<file path="src/rtl/atb_sink.sv">
// ATB slave-side trace sink: FIFO-buffered beats drained on a valid/ready port,
// plus flush handshake and periodic syncreq (compiled in with ATB_SINK_SYNCREQ_EN).
module atb_sink #(
  parameter int unsigned DEPTH       = 8,
  parameter int unsigned SYNC_PERIOD = 256
) (
  input  logic        atclk,
  input  logic        atresetn,
  input  logic        atclken,
  input  logic        atvalid,
  output logic        atready,
  input  logic [31:0] atdata,
  input  logic [2:0]  atbytes,
  input  logic [6:0]  atid,
  output logic        afvalid,
  input  logic        afready,
  output logic        syncreq,
  input  logic        flush_req,
  output logic        flush_done,
  output logic        out_valid,
  input  logic        out_ready,
  output logic [31:0] out_data,
  output logic [2:0]  out_bytes,
  output logic [6:0]  out_id,
  output logic        proto_err
);

  localparam int unsigned AW = (DEPTH > 1) ? $clog2(DEPTH) : 1;
  localparam int unsigned CW = AW + 1;
  localparam logic [CW-1:0] FULL = CW'(DEPTH);

  typedef enum logic [1:0] {
    IDLE,
    FLUSH,
    DRAIN
  } state_t;

  logic [41:0]   mem_q [DEPTH];
  logic [AW-1:0] wr_ptr_q, rd_ptr_q;
  logic [CW-1:0] count_q, count_d;
  logic          atready_q;
  logic          proto_err_q;
  logic          afvalid_q;
  logic          flush_done_q;
  state_t        state_q;

  logic          accept, legal, push, pop;
  logic [41:0]   head;

  always_comb begin
    accept  = atclken & atvalid & atready_q;
    legal   = (atbytes != 3'd0) && (atbytes <= 3'd4);
    push    = accept & legal;
    pop     = (count_q != '0) & out_ready;
    count_d = count_q;
    if (push && !pop) begin
      count_d = count_q + CW'(1);
    end else if (pop && !push) begin
      count_d = count_q - CW'(1);
    end
  end

  always_ff @(posedge atclk) begin
    if (push) begin
      mem_q[wr_ptr_q] <= {atdata, atbytes, atid};
    end
  end

  always_ff @(posedge atclk or negedge atresetn) begin
    if (!atresetn) begin
      wr_ptr_q     <= '0;
      rd_ptr_q     <= '0;
      count_q      <= '0;
      atready_q    <= 1'b0;
      proto_err_q  <= 1'b0;
      afvalid_q    <= 1'b0;
      flush_done_q <= 1'b0;
      state_q      <= IDLE;
    end else begin
      if (push) wr_ptr_q <= wr_ptr_q + AW'(1);
      if (pop)  rd_ptr_q <= rd_ptr_q + AW'(1);
      count_q   <= count_d;
      atready_q <= (count_d < FULL);
      if (accept && !legal) proto_err_q <= 1'b1;
      flush_done_q <= 1'b0;
      case (state_q)
        IDLE: begin
          if (flush_req) begin
            state_q   <= FLUSH;
            afvalid_q <= 1'b1;
          end
        end
        FLUSH: begin
          // a beat accepted on this same edge is already in count_d, so it drains as pre-flush
          if (atclken && afready) begin
            state_q   <= DRAIN;
            afvalid_q <= 1'b0;
          end
        end
        DRAIN: begin
          if (count_d == '0) begin
            state_q      <= IDLE;
            flush_done_q <= 1'b1;
          end
        end
        default: state_q <= IDLE;
      endcase
    end
  end

`ifdef ATB_SINK_SYNCREQ_EN
  localparam int unsigned SW = $clog2(SYNC_PERIOD) + 1;

  logic [SW-1:0] sync_cnt_q, sync_sum;
  logic          syncreq_q;

  assign sync_sum = sync_cnt_q + SW'(atbytes);

  always_ff @(posedge atclk or negedge atresetn) begin
    if (!atresetn) begin
      sync_cnt_q <= '0;
      syncreq_q  <= 1'b0;
    end else if (atclken) begin
      syncreq_q <= 1'b0;
      if (push) begin
        if (sync_sum >= SW'(SYNC_PERIOD)) begin
          sync_cnt_q <= '0;
          syncreq_q  <= 1'b1;
        end else begin
          sync_cnt_q <= sync_sum;
        end
      end
    end
  end

  assign syncreq = syncreq_q;
`else
  // SYNC_PERIOD is never 0, so this is a constant 0 that still references the parameter
  assign syncreq = (SYNC_PERIOD == 0);
`endif

  assign head       = mem_q[rd_ptr_q];
  assign out_valid  = (count_q != '0);
  assign out_data   = out_valid ? head[41:10] : '0;
  assign out_bytes  = out_valid ? head[9:7]   : '0;
  assign out_id     = out_valid ? head[6:0]   : '0;
  assign atready    = atready_q;
  assign afvalid    = afvalid_q;
  assign flush_done = flush_done_q;
  assign proto_err  = proto_err_q;

endmodule

</file>
<file path="config.mk">
export PLATFORM = ihp-sg13g2
export DESIGN_NAME = atb_sink
export DESIGN_NICKNAME = d
export VERILOG_FILES = /design/src/rtl/atb_sink.sv
export SDC_FILE = /design/constraint.sdc
export NUM_CORES = 1
export LEC_CHECK = 0
export BUFFER_PORTS_ARGS = -buffer_cell sg13g2_buf_1
export CORE_ASPECT_RATIO = 0.6
export CORE_MARGIN = 17
export CORE_UTILIZATION = 60
export CTS_CLUSTER_DIAMETER = 30
export DETAILED_ROUTE_END_ITERATION = 7
export PLACE_DENSITY = 0.82
export SYNTH_ARGS = -nofsm -noshare
export SYNTH_HDL_FRONTEND = slang
export SYNTH_SLANG_ARGS = --single-unit
</file>
<file path="constraint.sdc">
create_clock -name atclk -period 1.65 [get_ports atclk]
set_clock_uncertainty 0.15 [all_clocks]
set_input_delay 0.165 -clock atclk [delete_from_list [all_inputs] [get_ports atclk]]
set_output_delay 0.165 -clock atclk [all_outputs]
set_load 0.02 [all_outputs]
</file>
==> metrics.txt, run 1 <==
number of placed I/O pins=97; Die Wd=~320 um; minimum clock period=1630 ps; post-route ant nets=0; Worst R2R End=mem_q[0][23]; Metal2 Usage GRT=0.250; length of routed wiring on Metal2=around 28 mm; Seq cells post-synth=roughly 350; crit start category=register; post-synthesis mux area share=0.313; period utilisation layout=0.989; Die ar.=66800 um^2; crit path launch=atready; Metal3 wire len=approximately 26 mm; TritonCTS buffer count=between 80 and 90; grt Metal4 use=0.000324; status=complete, but fails checks; setup_tns=0 ps; Place WS=-5.50 ps; Routed wire per std cell=approximately 32 um; routed length on Metal4=about 860 um; Final Hold Viols=0; XOR/XNOR share of the synthesized area=0.00388; Avg Vias per Cell=between 5 and 6; CP max stage delay=200 ps; clk sinks=~350; Reg2Reg Depth=7; commonest non-fill, non-tap cell in the layout=dfrbpq_1; CP Cell Sequence=and3_2 > nand3_1 > nor3_1 > and2_1 > buf_8 > buf_2 > mux2_1; hold path cells=3; Setup WS post-layout=around 19 ps; PwrDens=about 1100 nW/um^2; Std-Cell Core Area=49000 um^2; CP arrival=1680 ps; leakage=between 1000 and 1500 nW; Req. time, crit path=around 1700 ps; post-synthesis cell type count=30; H-tree depth=4; vias in the first global route=roughly 11000; Slew HR=0.894; unrepaired setup endpoints after global routing=true; CTS Buffer Depth=3; Mapped Cells=roughly 1100; most frequent cells in the layout=dfrbpq_1 (348), tiehi (336), mux2_1 (287); num rows=45; CTS tree=done; Layout area overhead=32.8%; Root Buffer=buf_16; Critical R2R Launch=atready; max-fanout violation count=1; GP Congestion=between 0.4 and 0.5; Yosys warnings=1; tap cells=0; Primary FF master, synth=dfrbpq_1; main combinational cell family by area after synthesis=multiplexers; CP max FO=7; busiest grt layer=Metal2; crit end category=register; first-pass GRT wire length=about 84 mm; final WL=roughly 55 mm; Final Max Tran Viols=0; max cap viols=0; DRT iter0 DRCs=532; layout cell share with drive strength beyond 1=0.203; Design Area, Final=roughly 40000 um^2; synthesized area per cell=around 27 um^2; compound-gate portion of the synthesized area=0.0173; hold crit path type=primary input to register; R2R setup slack=20 ps; grt ovf=0; Starting Density=0.612; worst hold start=atvalid; register area share after synthesis=0.575; simple-gate share of the synthesized area=0.0377; Nets=1734; maximum vdd drop=around 0.015 V; Remaining DRCs=0; DRT Pass-1 Iters=4; initial antenna violation count=0; number of non-filler instances in the completed layout=1740; Worst-path clk slew=~20 ps; placed instance area=about 33000 um^2; failing checks=max-fanout violations; Peak Freq=approximately 0.61 GHz; post-synthesis cell area=between 20000 and 30000 um^2; via count=10000; Slew @ Worst Pin=between 200 and 300 ps; I/O Buffers=between 90 and 100; hold endpoint=proto_err; Total GRT Usage=0.107; Die Y=between 200 and 250 um; pin count of the biggest net entering global routing=17; Inst Count DP=between 1500 and 2000; kind of critical path=register to register; clock latency on the worst-skew pair=about 310 ps; setup violators final=0; slowest CP cell=dfrbpq_1; Metal3 GRT Util=0.185; # diodes=0; DP HPWL=38.0 mm
-- power breakdown --
| part | switching [mW] | internal, mW | total [mW] |
|---|---|---|---|
| clock | 3.49 | 9.14 | 12.6 |
| sequential | 1.52 | 17.0 | 18.5 |
| combinational | 4.09 | 6.75 | 10.8 |
| total | 9.10 | 32.8 | 41.9 |
-- synth_stat cells, drive strengths merged, types with 4 or more instances --
master	count	share of area
mux2	336	0.21
nor2b	4	0.0012
nand4	5	0.0018
nor2	4	0.00097
a21oi	44	0.013
nand2	49	0.012
dfrbpq	352	0.58
nand3	8	0.0024
nor3	5	0.0015
xnor2	8	0.0039
inv	5	0.00091
mux4	84	0.11
nand2b	45	0.014
buf	127	0.051
o21ai	9	0.0027
-- timing repair --
| action | CTS | global route |
|---|---|---|
| endpoints found under the hold margin | 169 | 5 |
| cloned | 0 | 0 |
| setup endpoints to repair | 49 | 146 |
| hold buffers | 36 | 2 |
| resized for setup | 59 | 59 |
| setup buffers | 3 | 9 |
| pin swaps | 2 | 14 |
-- worst max-delay path, delay by kind of cell, from the launching register on --
kind	cells	cell delay (ps)
buffers and inverters	2	230
flip-flops	1	200
multiplexers	1	180
AND/OR/NAND/NOR	4	740
-- flip-flops by register name, summed over array words and instances, names as in the netlist --
signal      cells
count_q         4
afvalid         1
flush_done      1
rd_ptr_q        3
state_q         2
mem_q         336
atready         1
proto_err       1
wr_ptr_q        3
-- how the worst max path moves through the flow --
stage | end | slack [ps] | cells after the start
2_1_floorplan | mem_q[2][7] | 180 | 7
3_3_place_gp | mem_q[3][7] | 50 | 8
3_5_place_dp | mem_q[5][24] | -6 | 8
4_1_cts | out_data[23] | -40 | 7
5_1_grt | out_data[16] | -90 | 7
6_report | mem_q[0][23] | 20 | 7
-- metrics by stage --
step           hold WS [ps]   util  power (mW)
2_1_floorplan           109      -        25.2
4_1_cts                1.65  0.803        41.4
3_3_place_gp            120  0.684        27.8
5_1_grt                6.73  0.812        43.4
6_report               28.6  0.812        41.9
3_5_place_dp            129  0.684        28.1
-- routing by layer --
metal,vias up,part of all wire
Metal2,4671,0.52
Metal3,126,0.47
Metal1,5231,-
Metal5,-,0
Metal4,0,0.016
-- logic make-up (layout without fill, tap and decap cells) --
logic type,after synthesis,count (layout)
AOI/OAI and AO/OA,56,56
and+or+nand+nor,131,131
muxes,420,420
xor gates and xnor gates,8,8
buffers and inverters,132,436
DFF,352,352
other,2,337
-- final cells by class --
class / count / area, um^2
sequential: 352 / 17300
tie: 337 / 2450
clock inverter: 33 / 245
multi-input combinational: 615 / 11300
inverter: 5 / 27.2
fill: 1489 / 9190
timing repair buffer: 291 / 3840
clock buffer: 107 / 4680
Note: power is estimated with default switching activity, not from simulation.
==> run 2, diff against run 1 <==
- ABC_AREA: unset -> 1
==> run 2 against run 1 <==
The flow finishes with violations (max-fanout violations, negative setup slack). Critical path depth rose by 2. Area after synthesis rose by 0.26%. Maximum frequency fell by 5.0%. Power rose by 4.1%. Clock power rose by 3%. Sequential share of layout area fell by 1.6 points. Routed wire length rose by 41%. Synthesized cell count rose by 62%. Count of clock-buffer cells in the layout rose by 5. First-iteration DRC count rose by 140%. Register-to-register slack improved by 90 ps. Non-clock buffer count rose by 69. Critical path type is now register to output port. Critical endpoint is now out_data[14].
==> metrics.txt, run 2 <==
status=complete, but fails checks; failing checks=max-fanout violations, negative setup slack; vias in the first global route=15100 (+34%); Die ar.=66900 um^2 (+0.23%); Synth top cells by count=nand2_1 (389), dfrbpq_1 (352), o21ai_1 (339); Seq cells post-synth=352 (unchanged); setup violators final=38 (+38); commonest non-fill, non-tap cell in the layout=nand2_1; Worst-path clk slew=20 ps (about the same); largest cells by area after synthesis=dfrbpq_1 (57%), o21ai_1 (10%), nand2_1 (9.4%); CP Cell Sequence=buf_16 > nor2_2 > buf_8 > buf_16 > buf_16 > a22oi_1 > nand3_1 > and3_1 > buf_8; Crit path depth=9 (+2); Synth area leader=dfrbpq_1; number of placed I/O pins=97 (unchanged); via count=15700 (+57%); Critical R2R Launch=atready; initial antenna violation count=0 (unchanged); Std-Cell Core Area=49100 um^2 (+0.17%); critical path's top delay family=buffers and inverters; count leader, synth=nand2_1; Remaining DRCs=0 (unchanged); Avg Vias per Cell=6.30 (+9.3%); Mapped Cells=1787 (+62%); Req. time, crit path=1330 ps (-360 ps); maximum vdd drop=0.0295 V (+92%); DRT iter0 DRCs=1303 (+140%); Setup WS post-layout=-67.3 ps (-86.0 ps); DRT Pass-1 Iters=5 (+1); num rows=45 (unchanged); Largest register FFs=336 (unchanged); clock latency on the worst-skew pair=320 ps (about the same); GP Congestion=0.475 (-0.82%); Final Hold Viols=0 (unchanged); tap cells=0 (unchanged); most frequent cells in the layout=nand2_1 (383), dfrbpq_1 (350), o21ai_1 (339); crit start category=register; Routed wire per std cell=31.0 um (-1.6%); CP arrival=1400 ps (-280 ps); Starting Density=0.612 (about the same); Inst Count DP=2318 (+50%); I/O Buffers=95 (unchanged); Layout area overhead=37.4%; crit path launch=rd_ptr_q[0]; max-fanout violation count=1 (unchanged); hold crit path type=primary input to register; Worst R2R End=mem_q[7][33]; Yosys warnings=1 (unchanged); post-synthesis cell area=30000 um^2 (+0.26%); Slew HR=0.887 (-0.00647); setup_tns=-1130 ps (-1130 ps); unrepaired setup endpoints after global routing=true; CP bufs+invs=5 (+3); # diodes=0 (unchanged); Die Wd=323 um (+0.12%); H-tree depth=4 (unchanged); pin count of the biggest net entering global routing=17 (unchanged); Place WS=-38.1 ps (-32.6 ps); Final Max Tran Viols=0 (unchanged); FF/Latch Area=17200 um^2 (about the same); TritonCTS buffer count=85 (+2.4%); CTS Buffer Depth=3 (unchanged); Root Buffer=buf_16; Slew @ Worst Pin=282 ps (+16.2 ps); R2R setup slack=110 ps (+90 ps); biggest regs=mem_q: 336 flops, count_q: 4 flops; synthesized area per cell=16.8 um^2 (-38%); Total GRT Usage=0.140 (+0.0331); Reg2Reg Depth=9 (+2); Critical Path Sink=out_data[14]; PwrDens=1060 nW/um^2 (+0.32%); max cap viols=0 (unchanged); area of the multi-input gates=11000 um^2 (-3.2%); DP HPWL=46.6 mm (+23%); slowest CP cell=dfrbpq_2; crit end category=output port; CP max FO=8 (+1); register area share after synthesis=0.574 (-0.00146); Nets=2481 (+43%); post-route ant nets=0 (unchanged); Peak Freq=0.582 GHz (-5.0%); layout cell share with drive strength beyond 1=0.160 (-0.0431); Die Y=207 um (+0.11%); number of non-filler instances in the completed layout=2491 (+43%); # fillers=1508 (+1.3%); clk sinks=352 (unchanged); Top reg by flops=mem_q; period utilisation layout=1.04 (+0.0521); grt ovf=0 (unchanged); final WL=77.3 mm (+41%); CTS tree=done; Yosys top cell area share=0.574 (-0.00146); leakage=928 nW (-7.4%); first-pass GRT wire length=111 mm (+33%); CP max stage delay=200 ps (about the same); minimum clock period=1720 ps (+86.0 ps); Primary FF master, synth=dfrbpq_1; post-synthesis cell type count=29 (-3.3%); CP most frequent cell=buf_16; kind of critical path=register to output port
==> run 2: area by class of cell <==
type                    instances  area share
flip-flops and latches        352       0.418
multi-input cells            1238       0.265
clock inverters                34     0.00611
repair buffers                360       0.127
clock buffers                 112       0.116
inverters                      58     0.00844
tie cells                     337      0.0592
==> run 2: repair_timing <==
| item | in CTS | in global routing |
|---|---|---|
| pin swaps | 37 | 48 |
| setup buffers | 8 | 4 |
| resized for setup | 222 | 74 |
| hold endpoints to repair | 38 | 0 |
| setup endpoints to repair | 44 | 49 |
| hold buffers | 15 | 0 |
==> run 2: metrics by stage <==
stage                     area (um^2)  total power [mW]  hold WS (ps)   util
after detailed placement        33900              26.3           127  0.690
after global placement          33900              25.9           123  0.690
after CTS                       40600              41.9         0.260  0.827
after floorplan                 32500              23.0           112      -
after global routing            41300              45.0          1.18  0.841
final                           41300              43.7          32.4  0.841
==> run 2: worst min path at each step <==
stage                       startpoint           end  depth (start not counted)  slack (ps)
after global routing         atdata[6]  mem_q[3][16]                          3           1
final                          atid[1]   mem_q[0][1]                          3          30
after floorplan               atresetn       afvalid                          0         110
after global placement       proto_err     proto_err                          1         120
after CTS                      atid[1]   mem_q[0][1]                          3         0.3
after detailed placement  mem_q[5][36]  mem_q[5][36]                          2         130
==> run 2: worst register-to-register path, stage by stage, from the launching register on <==
cell,delay (ps)
dfrbpq_1,180
nand2_1,70
nor2b_2,100
nand2_2,130
nor2_2,120
buf_2,120
nand2_2,110
buf_4,140
buf_2,140
o21ai_1,130
==> run 2: report_power, final <==
group,total (mW),switching [mW],internal [mW]
clock,13.0,3.68,9.32
sequential,17.6,1.38,16.2
combinational,13.1,6.64,6.46
==> run 2: routing by layer <==
| layer | vias up | share of wire | wire (um) | track usage |
|---|---|---|---|---|
| Metal1 | 7306 | - | - | - |
| Metal2 | 7443 | 0.50 | 38700 | 0.348 |
| Metal3 | 940 | 0.42 | 32200 | 0.220 |
| Metal4 | 9 | 0.082 | 6330 | 0.00775 |
| Metal5 | - | 0.0012 | 93 | 0 |
==> run 2: cell families (layout without fill, tap and decap cells) <==
logic type | count (synthesis) | after routing | synth area share
AND/OR/NAND/NOR | 804 | 804 | 0.225
AO/OA/AOI/OAI | 425 | 425 | 0.132
flip-flops | 352 | 352 | 0.574
buffers and inverters | 195 | 564 | 0.0643
XOR/XNOR | 9 | 9 | 0.00435
other | 2 | 337 | 0.000483
==> run 3, diff against run 2 <==
- CORE_UTILIZATION: 60 -> 25
- PLACE_DENSITY: 0.82 -> unset
==> run 3 against run 2 <==
The flow finishes with violations (max-fanout violations). Largest power group unchanged. Clock power is 12% higher. Worst hold slack improved by 6.7 ps. Final cell count rose by 3.2%. Routed wire length is 15% lower. First-iteration DRC count fell by 58%. Via count is 14% lower. Flip-flop and latch count stayed put. Maximum frequency is 4.2% higher. Setup slack better by 69 ps. Critical path depth unchanged. Largest cell class unchanged. Die area rose by 120%.
==> metrics.txt, run 3 (same netlist as run 2, synthesis figures left out) <==
Starting Density=0.254 (-0.358); CP bufs+invs=5 (unchanged); Place WS=31.2 ps (+69.4 ps); most frequent cells in the layout=nand2_1 (385), dfrbpq_1 (347), o21ai_1 (339); hold crit path type=primary input to register; Slew HR=0.893 (+0.00577); crit start category=register; Top reg by flops=mem_q; Total GRT Usage=0.0578 (-0.0826); unrepaired setup endpoints after global routing=true; Final Core Density=0.360 (-0.482); CTS Buffer Depth=3 (unchanged); Peak Freq=0.607 GHz (+4.2%); CP most frequent cell=buf_8; leakage=5090 nW (+450%); biggest regs=mem_q: 336 flops, count_q: 4 flops; grt ovf=0 (unchanged); Critical R2R Launch=count_q[1]; CP max stage delay=210 ps (about the same); commonest non-fill, non-tap cell in the layout=nand2_1; final WL=66.1 mm (-15%); Routed wire per std cell=25.7 um (-17%); tap cells=0 (unchanged); via count=13600 (-14%); first-pass GRT wire length=99.4 mm (-10%); Final Hold Viols=0 (unchanged); num rows=70 (+56%); max cap viols=0 (unchanged); Die Y=303 um (+46%); vias in the first global route=14300 (-5.5%); Root Buffer=buf_16; crit path launch=rd_ptr_q[1]; slowest CP cell=dfrbpq_2; Nets=2545 (+2.6%); Avg Vias per Cell=5.27 (-16%); DRT Pass-1 Iters=4 (-1); PwrDens=1040 nW/um^2 (-1.3%); Setup WS post-layout=1.35 ps (+68.7 ps); CP arrival=1330 ps (-70 ps); Slew @ Worst Pin=268 ps (-14.5 ps); WHS=39.2 ps (+6.74 ps); crit end category=output port; CP max FO=8 (unchanged); Req. time, crit path=1330 ps (about the same); post-route ant nets=0 (unchanged); DRT iter0 DRCs=552 (-58%); Pwr Total=44.4 mW (+1.6%); GP Congestion=0.459 (-3.2%); Die ar.=146000 um^2 (+120%); Std-Cell Core Area=118000 um^2 (+140%); TritonCTS buffer count=99 (+16%); Layout area overhead=41.6%; initial antenna violation count=0 (unchanged); Remaining DRCs=0 (unchanged); Die Wd=482 um (+49%); status=complete, but fails checks; CTS tree=done; critical path's top delay family=buffers and inverters; Final Max Tran Viols=0 (unchanged); Worst-path clk slew=20 ps (about the same); I/O Buffers=95 (unchanged); kind of critical path=register to output port; H-tree depth=4 (unchanged); # diodes=0 (unchanged); number of placed I/O pins=97 (unchanged); pin count of the biggest net entering global routing=17 (unchanged); setup violators final=0 (-100%); clock latency on the worst-skew pair=330 ps (about the same); maximum vdd drop=0.0301 V (+2.1%); R2R setup slack=100 ps (about the same); minimum clock period=1650 ps (-68.7 ps); Inst Count DP=2333 (+0.65%); period utilisation layout=0.999 (-0.0416); DP HPWL=48.7 mm (+4.5%); max-fanout violation count=1 (unchanged); CP Cell Sequence=inv_4 > nor2_2 > buf_8 > buf_8 > buf_2 > a22oi_1 > nand3_1 > and3_2 > buf_8; layout cell share with drive strength beyond 1=0.171 (+0.0110); clk sinks=352 (unchanged); failing checks=max-fanout violations; Largest register FFs=336 (unchanged); worst hold start=atdata[31]; number of non-filler instances in the completed layout=2570 (+3.2%)
-- run 3: cell count changes in the layout (fill, tap and decap cells not counted), moves of 5 or more --
| cell | delta |
|---|---|
| buf_4 | -5 |
| inv_2 | +5 |
| inv_1 | +6 |
| dlygate4sd3_1 | +23 |
| buf_1 | +6 |
| a21oi_1 | +11 |
| and3_1 | -7 |
| a21oi_2 | -11 |
| and3_2 | +7 |
| inv_4 | +5 |
| buf_8 | +19 |
| buf_2 | +15 |
| buf_16 | +6 |
-- run 3: final timing paths --
check                          endpoint  cells after the start
min in group asynchronous     proto_err                      2
min                        mem_q[5][41]                      3
min reg2reg                mem_q[0][14]                      2
max                         out_data[0]                      9
max reg2reg                  state_q[1]                     17
max in group asynchronous   wr_ptr_q[0]                      3
-- run 3: metal layers --
| layer | global-route usage | vias up | wire length [um] | part of all wire |
|---|---|---|---|---|
| Metal4 | 0.0000564 | 2 | 381 | 0.0058 |
| Metal2 | 0.125 | 6007 | 33400 | 0.51 |
| Metal1 | - | 7437 | - | - |
| Metal5 | 0 | - | 19 | 0.00029 |
| Metal3 | 0.107 | 105 | 32300 | 0.49 |
-- run 3: tightest hold or removal path, stage by stage --
cell,delay (ps)
buf_1,50
inv_1,160
o21ai_1,100
-- run 3: report_power, final --
part / switching [mW] / internal (mW)
clock: 3.92 / 10.7
combinational: 5.94 / 6.47
sequential: 1.14 / 16.2
-- run 3: final cells by class --
type	instances	area, um^2
Multi-Input combinational cell	1238	10900
Tie cell	337	2450
Sequential cell	352	17300
Fill cell	7353	75700
Timing Repair Buffer	410	5760
Inverter	58	345
Clock inverter	49	361
Clock buffer	126	5480
-- run 3: stage by stage --
stage	TNS [ps]	instance area (um^2)
after floorplan	0	32500
after global placement	0	34200
after detailed placement	0	34200
after CTS	-1090	42000
after global routing	-3730	42500
final	0	42500
-- run 3: repair_timing --
action | in CTS | in global routing
hold buffers | 38 | 0
hold endpoints to repair | 198 | 0
setup buffers | 18 | 16
gates resized for setup | 214 | 68
endpoints found under the setup margin | 43 | 62
pin swaps | 30 | 35
